## src/rtl/uart_pkg.sv

```systemverilog
// uart_pkg: shared frame constants, report ASCII, state enum and hex helper for the result UART.
package uart_pkg;
  localparam int FRAME_BITS = 11;
  localparam int REPORT_LEN = 29;
  localparam int ERR_LEN = 5;
  localparam logic [7:0] ASCII_K = 8'h4B;
  localparam logic [7:0] ASCII_EQ = 8'h3D;
  localparam logic [7:0] ASCII_P = 8'h50;
  localparam logic [7:0] ASCII_E = 8'h45;
  localparam logic [7:0] ASCII_R = 8'h52;
  localparam logic [7:0] ASCII_SP = 8'h20;
  localparam logic [7:0] ASCII_CR = 8'h0D;
  localparam logic [7:0] ASCII_LF = 8'h0A;
  typedef enum logic [1:0] {IDLE, LOAD, SEND, FINISH} state_t;
  function automatic logic [7:0] hex_ascii(input logic [3:0] n);
    return (n < 4'd10) ? 8'h30 + {4'h0, n} : 8'h37 + {4'h0, n};
  endfunction
endpackage

```

## src/rtl/result_uart_tx_if.sv

```systemverilog
// result_uart_tx_if: report request inputs and serial/status outputs of the result UART.
interface result_uart_tx_if;
  logic send;
  logic [23:0] key;
  logic [127:0] plaintext;
  logic error_in;
  logic tx_out;
  logic busy;
  logic tx_done;
  modport master(output send, key, plaintext, error_in, input tx_out, busy, tx_done);
  modport slave(input send, key, plaintext, error_in, output tx_out, busy, tx_done);
endinterface

```

## src/rtl/uart_byte_tx.sv

```systemverilog
// uart_byte_tx: one 8O1 frame (start, 8 data LSB first, odd parity, stop) per start pulse.
module uart_byte_tx
  import uart_pkg::*;
#(
  parameter int BIT_PERIOD = 5208
) (
  input  logic       clk,
  input  logic       rst,
  input  logic       start,
  input  logic [7:0] data,
  output logic       tx,
  output logic       done
);
  localparam int CW = (BIT_PERIOD > 1) ? $clog2(BIT_PERIOD) : 1;
  logic [CW-1:0] cnt;
  logic [3:0] bit_idx;
  logic [9:0] shift;
  logic active;
  always_ff @(posedge clk) begin
    if (rst) begin
      tx <= 1'b1;
      done <= 1'b0;
      cnt <= '0;
      bit_idx <= '0;
      shift <= '0;
      active <= 1'b0;
    end else begin
      done <= 1'b0;
      if (start && !active) begin
        active <= 1'b1;
        tx <= 1'b0;
        cnt <= '0;
        bit_idx <= '0;
        shift <= {1'b1, ~^data, data};
      end else if (active) begin
        if (cnt == CW'(BIT_PERIOD - 1)) begin
          cnt <= '0;
          // stop bit is already on the line when the last period expires
          if (bit_idx == 4'(FRAME_BITS - 1)) begin
            bit_idx <= '0;
            active <= 1'b0;
            done <= 1'b1;
            tx <= 1'b1;
          end else begin
            bit_idx <= bit_idx + 4'd1;
            tx <= shift[0];
            shift <= {1'b0, shift[9:1]};
          end
        end else begin
          cnt <= cnt + CW'(1);
        end
      end
    end
  end
endmodule

```

## src/rtl/result_uart_tx.sv

```systemverilog
// result_uart_tx: snapshots codebreaker results on send and streams an ASCII report over UART.
module result_uart_tx
  import uart_pkg::*;
#(
  parameter int CLK_FREQUENCY = 100_000_000,
  parameter int BAUD_RATE = 19_200
) (
  input logic clk,
  input logic rst,
  result_uart_tx_if.slave bus
);
  localparam int BIT_PERIOD = CLK_FREQUENCY / BAUD_RATE;
  state_t state, state_n;
  logic [4:0] idx;
  logic [23:0] key_s;
  logic [127:0] pt_s;
  logic err_s;
  logic last;
  logic byte_done;
  logic start;
  logic [4:0] ni;
  logic [4:0] pi;
  logic [3:0] nib;
  logic [7:0] pt_byte;
  logic [7:0] err_byte;
  logic [7:0] rpt_byte;
  logic [7:0] cur_byte;
  always_ff @(posedge clk) begin
    if (rst) begin
      state <= IDLE;
      idx <= '0;
      key_s <= '0;
      pt_s <= '0;
      err_s <= 1'b0;
    end else begin
      state <= state_n;
      if (state == IDLE && bus.send) begin
        key_s <= bus.key;
        pt_s <= bus.plaintext;
        err_s <= bus.error_in;
        idx <= '0;
      end
      if (state == SEND && byte_done && !last) idx <= idx + 5'd1;
    end
  end
  always_comb begin
    state_n = state;
    state_n = state == IDLE ? (bus.send ? LOAD : IDLE)
            : state == LOAD ? SEND
            : state == SEND ? (byte_done ? (last ? FINISH : LOAD) : SEND)
            : IDLE;
  end
  assign last = idx == (err_s ? 5'(ERR_LEN - 1) : 5'(REPORT_LEN - 1));
  assign start = state == LOAD;
  assign bus.busy = state == LOAD || state == SEND;
  assign bus.tx_done = state == FINISH;
  // key nibble for hex positions 2..7, plaintext byte for positions 11..26
  assign ni = 5'd7 - idx;
  assign pi = 5'd26 - idx;
  assign nib = 4'(key_s >> {ni, 2'b00});
  assign pt_byte = 8'(pt_s >> {pi, 3'b000});
  assign err_byte = idx == 5'd0 ? ASCII_E
                  : idx < 5'd3 ? ASCII_R
                  : idx == 5'd3 ? ASCII_CR
                  : ASCII_LF;
  assign rpt_byte = idx == 5'd0 ? ASCII_K
                  : idx == 5'd1 ? ASCII_EQ
                  : idx < 5'd8 ? hex_ascii(nib)
                  : idx == 5'd8 ? ASCII_SP
                  : idx == 5'd9 ? ASCII_P
                  : idx == 5'd10 ? ASCII_EQ
                  : idx < 5'd27 ? pt_byte
                  : idx == 5'd27 ? ASCII_CR
                  : ASCII_LF;
  assign cur_byte = err_s ? err_byte : rpt_byte;
  uart_byte_tx #(.BIT_PERIOD(BIT_PERIOD)) u_byte_tx (
    .clk(clk),
    .rst(rst),
    .start(start),
    .data(cur_byte),
    .tx(bus.tx_out),
    .done(byte_done)
  );
endmodule

```

## src/flat_wrapper.sv

```systemverilog
// flat-port wrapper written by rule: the top's interface ports become plain ports
module result_uart_tx_flat import uart_pkg::*;
#(
  parameter int CLK_FREQUENCY = 100_000_000,
  parameter int BAUD_RATE = 19_200
)
  (clk, rst, bus_send, bus_key, bus_plaintext, bus_error_in, bus_tx_out, bus_busy, bus_tx_done);
  result_uart_tx_if bus_i ();
  input logic clk;
  input logic rst;
  input wire logic [$bits(bus_i.send)-1:0] bus_send;
  input wire logic [$bits(bus_i.key)-1:0] bus_key;
  input wire logic [$bits(bus_i.plaintext)-1:0] bus_plaintext;
  input wire logic [$bits(bus_i.error_in)-1:0] bus_error_in;
  output wire logic [$bits(bus_i.tx_out)-1:0] bus_tx_out;
  output wire logic [$bits(bus_i.busy)-1:0] bus_busy;
  output wire logic [$bits(bus_i.tx_done)-1:0] bus_tx_done;
  assign bus_i.send = bus_send;
  assign bus_i.key = bus_key;
  assign bus_i.plaintext = bus_plaintext;
  assign bus_i.error_in = bus_error_in;
  assign bus_tx_out = bus_i.tx_out;
  assign bus_busy = bus_i.busy;
  assign bus_tx_done = bus_i.tx_done;
  result_uart_tx #(.CLK_FREQUENCY(CLK_FREQUENCY), .BAUD_RATE(BAUD_RATE)) u_core (.clk(clk), .rst(rst), .bus(bus_i));
endmodule
```

## config.mk

```make
export PLATFORM = asap7
export DESIGN_NAME = result_uart_tx_flat
export DESIGN_NICKNAME = d
export VERILOG_FILES = /design/src/rtl/uart_pkg.sv /design/src/rtl/result_uart_tx_if.sv /design/src/rtl/uart_byte_tx.sv /design/src/rtl/result_uart_tx.sv /design/src/flat_wrapper.sv
export SDC_FILE = /design/constraint.sdc
export NUM_CORES = 1
export LEC_CHECK = 0
export BUFFER_PORTS_ARGS = -buffer_cell BUFx2_ASAP7_75t_R
export CORE_UTILIZATION = 51
export CORNER = BC
export DETAILED_ROUTE_END_ITERATION = 12
export PLACE_DENSITY_LB_ADDON = 0.2
export SYNTH_ARGS = -nofsm -noshare
export SYNTH_HDL_FRONTEND = slang
export SYNTH_SLANG_ARGS = --single-unit
export TNS_END_PERCENT = 1
```

## constraint.sdc

```tcl
# times in ps, capacitances in fF
create_clock -name clk -period 630 [get_ports clk]
set_input_delay 94.5 -clock clk [delete_from_list [all_inputs] [get_ports clk]]
set_output_delay 94.5 -clock clk [all_outputs]
set_load 0.5 [all_outputs]
```

==> results_dict.tcl, run 1 <==
set metrics [dict create \
    status "complete, no violations" \
    synth.largest_area_cell "DFFHQNx1" \
    track_usage_pct 10.5 \
    clkLatencyLatePin_ps 66 \
    layout_min_cycle_time_ps 414 \
    ir_drop_uv 2870 \
    wl_um 3020 \
    grt_pass1_vias 9250 \
    drv_cap 0 \
    dr.pass1.iters 4 \
    ys_ff_latch 190 \
    r2r_start "u_core.idx[1]" \
    fp-row-count 61 \
    final_antenna_net_count 0 \
    worstHoldPathCells 2 \
    finalMaxSlewViolations 0 \
    cts-resized-gates 0 \
    layout_common_cells "OA211x2 (214), DFFHQNx1 (189), NAND2x1 (168), BUFx2 (160), AO21x1 (89)" \
    synth_top_cells_by_area "DFFHQNx1 (39%), OA211x2 (18%), NAND2x1 (10%), AO21x1 (5.5%), BUFx2 (4.3%)" \
    drt-vias-per-instance 7.86 \
    powerDensity_mw_per_mm2 7300 \
    endpoint_kind "flip-flop" \
    mostFrequentLayoutCell "OA211x2" \
    coreArea_um2 273 \
    num_antenna_cells 0 \
    vias 10300 \
    required_ps 687 \
    num_io_pins 159 \
    die_w_um 18.6 \
    syn_area_um2 141 \
    wl_m2_um 1260 \
    cts_root_buffer "BUFx4" \
    finalSetupViolCount 0 \
    holdWs_ps 45.9 \
    hold_end "u_core.u_byte_tx.cnt[1]" \
    routed-wl-m3_um 1390 \
    ys_warn_count 1 \
    wl_per_cell_um 2.30 \
    final_layout_size_suffix_gt1_share_pct 42.5 \
    syn_nets 1253 \
    drc 0 \
    rsz0062_at_grt "false" \
    cts_tree "done" \
    synthFlopType "DFFHQNx1" \
    p_total_uw 1140 \
    io_buffers 158 \
    nets 1338 \
    initial_core_util_pct 51.7 \
    timing.fmax_ghz 2.41 \
    htreeDepth 4 \
    timing.rr.end "u_core.u_byte_tx.shift[8]" \
    cts_setup_buffers 0 \
    crit_arrival_ps 471 \
    synth_cell_type_count 42 \
    path_clk_slew_ps 15 \
    cp_max_fo 71 \
    finalSetupTns_ps 0 \
    clockBufferDepth 2 \
    cts_sinks 190 \
    cts_hold_buf 0 \
    drt_iter0_drc 358 \
    reg2reg_slack_ps 216 \
    dieArea_um2 347 \
    hold_path_class "flip-flop to flip-flop" \
    slew_headroom_pct 32.0 \
    wl_m4_um 268 \
    synth_top_cell_area_share_pct 39.3 \
    rr_worst_depth 11 \
    async_flop_share_pct 0 \
    crit_path_start_kind "flip-flop" \
    fin_crit_sh_pct 65.8 \
    fp.dieH_um 18.6 \
    gp_congestion 0.571 \
    finalHoldViolCount 0 \
    grt_pass1_wl_um 4680 \
    holdCritStartpoint "u_core.u_byte_tx.cnt[1]" \
    areaGrowthSynthToFinish_pct 10.2 \
    grt_max_degree 114 \
    leakage_uw 0.0985 \
    overflow 0 \
    dp_hpwl_um 2070 \
    postSynthCellCount 1097 \
    fillers 1423 \
    numCtsBuffers 17 \
    skew_ps 6.47 \
    path_class "flip-flop to flip-flop" \
    avgSynthCellArea_um2 0.129 \
    worstMarginPinSlew_ps 218 \
    yosysSeqAreaShare_pct 39.3 \
]
-- cell usage after synthesis (2+ instances only) --
master	number
AO21x1	89
AO221x1	9
OA21x2	19
XOR2x2	4
NAND2x1	169
AO32x1	5
AND4x1	10
INVx2	2
OR4x1	5
AOI22x1	2
OR3x1	41
OAI22x1	2
AOI21x1	11
BUFx2	83
BUFx6f	2
AND3x1	34
NOR2x1	19
XOR2x1	2
XNOR2x1	2
OAI21x1	12
AOI211x1	2
BUFx4f	4
OA211x2	214
AND2x2	37
OR2x2	16
INVx1	78
BUFx3	10
AO22x1	4
XNOR2x2	8
DFFHQNx1	190
-- layer usage --
layer | share of wire (%) | vias to the layer above | global-route usage (%)
M1 | - | 4032 | -
M2 | 42 | 5588 | 26.5
M3 | 46 | 613 | 19.3
M4 | 8.9 | 116 | 2.75
M5 | 3.5 | 0 | 2.93
M6 | 0 | 0 | 0
M7 | 0 | - | 0
-- cell families after synthesis --
| group | after synthesis | share of synthesized area [%] |
|---|---|---|
| compound gates | 374 | 29.4 |
| buf+inv | 180 | 8.13 |
| flops | 190 | 39.3 |
| fa+ha+maj | 1 | 0.0930 |
| simple gates | 336 | 21.2 |
| xor+xnor | 16 | 1.86 |
-- stage by stage --
stage / util (%) / area, um2 / setup WS, ps / instances
after global placement: 54.6 / 149 / 221 / 1285
after global routing: 56.9 / 155 / 197 / 1316
final: 56.9 / 155 / 216 / 1316
after floorplan: - / 141 / 324 / 1097
after CTS: 56.9 / 155 / 216 / 1316
after detailed placement: 54.6 / 149 / 216 / 1285
-- worst max-delay path: stages, from the launching register on --
cell and delay (ps):
DFFHQNx3 106, INVx2 60, OA211x2 54, OA21x2 20, AND2x2 18, AOI21x1 13
OA211x2 27, XOR2x1 17, XNOR2x2 23, XNOR2x1 18, AND4x1 23, OR3x2 13
-- worst max-delay path by stage --
stage | start | to | slack (ps) | depth (start not counted)
final | u_core.idx[1] | u_core.u_byte_tx.shift[8] | 216 | 11
after CTS | u_core.idx[1] | u_core.u_byte_tx.shift[8] | 216 | 11
after detailed placement | u_core.idx[1] | u_core.u_byte_tx.shift[8] | 216 | 11
after floorplan | u_core.idx[0] | u_core.u_byte_tx.shift[8] | 324 | 12
after global routing | u_core.idx[1] | u_core.u_byte_tx.shift[8] | 197 | 11
after global placement | u_core.idx[1] | u_core.u_byte_tx.shift[8] | 221 | 11
-- registers in the layout (all words and copies together), names as in the netlist --
name and flops:
u_core.u_byte_tx.cnt 13, u_core.idx 5, u_core.pt_s 128, u_core.u_byte_tx.bit_idx 4
u_core.u_byte_tx.shift 10, u_core.u_byte_tx.done 1, u_core.err_s 1, u_core.u_byte_tx.tx 1
u_core.u_byte_tx.active 1, u_core.state 2, u_core.key_s 24
-- where the power goes --
group | internal (uW) | total, uW | leakage (uW) | switching, uW
clock | 230 | 411 | 0.00533 | 181
sequential | 505 | 532 | 0.0308 | 26.9
combinational | 111 | 193 | 0.0624 | 81.9
total | 845 | 1140 | 0.0985 | 290
-- area by class of cell --
class / count / area, um2 / area share [%]
Clock buffer: 23 / 4.94 / 3.18
Clock inverter: 8 / 1.37 / 0.881
Inverter: 80 / 3.54 / 2.28
Multi-Input combinational cell: 727 / 74.3 / 47.8
Sequential cell: 190 / 55.4 / 35.6
Tap cell: 122 / 3.56 / 2.29
Timing Repair Buffer: 166 / 12.3 / 7.93
Power figures use the tool's default switching activity.
==> run 2, diff against run 1 <==
- ABC_AREA: default -> 1
- clock period: 630 -> 344 ps (I/O delays scaled with it)
==> run 2 against run 1 <==
Cell count grew 20%; register-to-register slack lost 200 ps; die area grew 6.7%; combinational power grew 94%; routed wire length grew 0.96%; worst hold slack lost 35 ps; via count grew 2.5%; synthesized cell count grew 20%; first-iteration DRC count shrank 5.3%; critical path type unchanged; critical endpoint unchanged; largest cell class unchanged.
==> results_dict.tcl, run 2 <==
set metrics [dict create \
    p_comb_share_pct 18.0 \
    critPathLaunch "u_core.idx[0]" \
    yosysSeqAreaShare_pct 36.5 \
    async_flop_share_pct 0 \
    final_layout_size_suffix_gt1_share_pct 30.3 \
    endpoint "u_core.u_byte_tx.shift[8]" \
    critPathTopFamily "compound AO/OA/AOI/OAI gates" \
    rsz0062_at_grt "false" \
    io_buffers 158 \
    swShare_pct 29.6 \
    p_clk_share_pct 35.7 \
    cp_slowest_stage_delay_ps 48 \
    vias 10600 \
    dr.pass1.iters 4 \
    top_regs "u_core.pt_s: 128 flops, u_core.key_s: 24 flops, u_core.u_byte_tx.cnt: 13 flops" \
    gp_congestion 0.568 \
    cts-resized-gates 0 \
    powerDensity_mw_per_mm2 12200 \
    timing.fmax_ghz 3.09 \
    grt_max_degree 84 \
    num_antenna_cells 0 \
    final-instance-count-excl-fill 1577 \
    worstMarginPinSlew_ps 133 \
    ys_warn_count 1 \
    fin_area_um2 170 \
    mostFrequentLayoutCell "INVx1" \
    path_clk_slew_ps 17 \
    numCtsBuffers 17 \
    dieArea_um2 371 \
    syn_area_um2 152 \
    net-switching-power_uw 617 \
    synthFlopType "DFFHQNx1" \
    clockBufferDepth 2 \
    holdWs_ps 10.9 \
    crit_top_cell "NAND2x1" \
    grt_pass1_wl_um 4810 \
    num_io_pins 159 \
    slew_headroom_pct 58.6 \
    die_w_um 19.3 \
    power.internal_uw 1460 \
    top_register "u_core.pt_s" \
    synth_top_cell_area_share_pct 36.5 \
    layout_min_cycle_time_ps 324 \
    place.detailed.instances 1544 \
    synth_cell_type_count 37 \
    drt-vias-per-instance 6.73 \
    largest_register_ffs 128 \
    endpoint_kind "flip-flop" \
    fp.dieH_um 19.3 \
    track_usage_pct 10.1 \
    cts_tree "done" \
    leakage_uw 0.107 \
    areaGrowthSynthToFinish_pct 12.3 \
    cts_sinks 190 \
    pwr-share-seq_pct 46.3 \
    hold_path_class "primary input to flip-flop" \
    crit_cells 17 \
    synth_top_cells_by_area "DFFHQNx1 (36%), NAND2x1 (12%), OA211x2 (9.9%), INVx1 (8.6%), NOR2x1 (4.3%)" \
    yosysMostFrequentCell "INVx1" \
    required_ps 397 \
    finalMaxSlewViolations 0 \
    dp_hpwl_um 2290 \
    grt_pass1_vias 9974 \
    synth_common_cells "INVx1 (299), NAND2x1 (200), DFFHQNx1 (190)" \
    status "complete, no violations" \
    layout_common_cells "INVx1 (298), NAND2x1 (200), DFFHQNx1 (190), BUFx2 (159), OA211x2 (129)" \
    crit_path_start_kind "flip-flop" \
    finalHoldViolCount 0 \
    crit_arrival_ps 376 \
    path_class "flip-flop to flip-flop" \
    skew_ps 6.48 \
    cp_max_fo 22 \
    postSynthCellCount 1316 \
    finalSetupViolCount 0 \
    finalSetupTns_ps 0 \
    wl_per_cell_um 1.93 \
    overflow 0 \
    drc 0 \
    reg2reg_slack_ps 20 \
    rr_worst_depth 17 \
    crit_path_cell_trace "BUFx6f > INVx5 > NOR2x1 > BUFx3 > NAND2x1 > NAND2x1 > OAI21x1 > AOI21x1 > OAI21x1 > NAND2x1 > NAND2x1 > AOI21x1 > XOR2x1 > XNOR2x2 > NOR2x1 > OAI21x1 > AOI21x1" \
    final_antenna_net_count 0 \
    initial_core_util_pct 51.8 \
    wl_um 3050 \
    cts_root_buffer "BUFx4" \
    htreeDepth 4 \
    cp_slowest_cell "DFFHQNx1" \
    fin_crit_sh_pct 94.0 \
    synth.largest_area_cell "DFFHQNx1" \
    post_dp_cell_area_um2 164 \
    place_ws_ps 21.3 \
    avgSynthCellArea_um2 0.115 \
    coreArea_um2 293 \
    setup_ws_ps 20.5 \
    ir_drop_uv 6080 \
    cp_num_buf_inv 3 \
    fp-row-count 63 \
    syn_nets 1472 \
    clkLatencyLatePin_ps 66 \
    drv_cap 0 \
    r2r_start "u_core.idx[0]" \
    drt_iter0_drc 339 \
    timing.rr.end "u_core.u_byte_tx.shift[8]" \
    ys_ff_latch 190 \
    nets 1594 \
]
run 2: kinds of logic (layout without fill, tap and decap cells):
kind of cell           after synthesis  after routing  synth area share, %
AO/OA/AOI/OAI                      344            344                 26.0
XOR/XNOR                            13             13                 1.39
buffers and inverters              383            518                 12.9
flip-flops                         190            190                 36.5
AND/OR/NAND/NOR                    386            386                 23.2
run 2: how the worst min path moves through the flow:
stage | to | slack [ps] | startpoint | cells after the start
after detailed placement | u_core.u_byte_tx.cnt[5] | 42 | u_core.u_byte_tx.cnt[5] | 1
after CTS | u_core.pt_s[16] | 10 | bus_plaintext[16] | 3
after global routing | u_core.pt_s[16] | 9 | bus_plaintext[16] | 3
after floorplan | u_core.u_byte_tx.cnt[5] | 40 | u_core.u_byte_tx.cnt[5] | 1
after global placement | u_core.u_byte_tx.cnt[5] | 42 | u_core.u_byte_tx.cnt[5] | 1
final | u_core.key_s[23] | 11 | bus_key[23] | 3
run 2: tightest hold or removal path, cell delays in order:
cell    delay (ps)
BUFx2           10
AO21x1          13
AND2x2          14
run 2: what timing repair did:
action / 4_1_cts / 5_1_grt
setup buffers: 0 / 0
endpoints found under the hold margin: 1 / 0
hold buffers: 1 / 0
setup endpoints to repair: 0 / 0
run 2: power groups by stage:
stage,Sequential [uW],Combinational (uW),Clock (uW)
floorplan,986,310,0
global placement,991,372,0
detailed placement,991,373,0
CTS,964,374,750
global route,965,394,773
finish,963,375,744
run 2: stage by stage:
stage,power [uW],utilization (%)
global route,2130,58.2
floorplan,1300,-
finish,2080,58.2
detailed placement,1360,55.8
global placement,1360,55.8
CTS,2090,58.2
run 2: layout make-up:
type	instances	area, um2
Clock inverter	14	3.08
Tap cell	126	3.67
Timing Repair Buffer	180	14.1
Fill cell	1605	123
Clock buffer	18	3.81
Inverter	306	13.6
Sequential cell	190	55.4
Multi-Input combinational cell	743	76.9
run 2: per-layer routing:
| metal | routed length, um | GRT usage [%] | vias to the layer above |
|---|---|---|---|
| M2 | 1280 | 25.1 | 5558 |
| M5 | 92 | 2.38 | 0 |
| M4 | 269 | 2.63 | 88 |
| M7 | 0 | 0 | - |
| M3 | 1410 | 19.3 | 541 |
| M6 | 0 | 0 | 0 |
| M1 | - | - | 4424 |
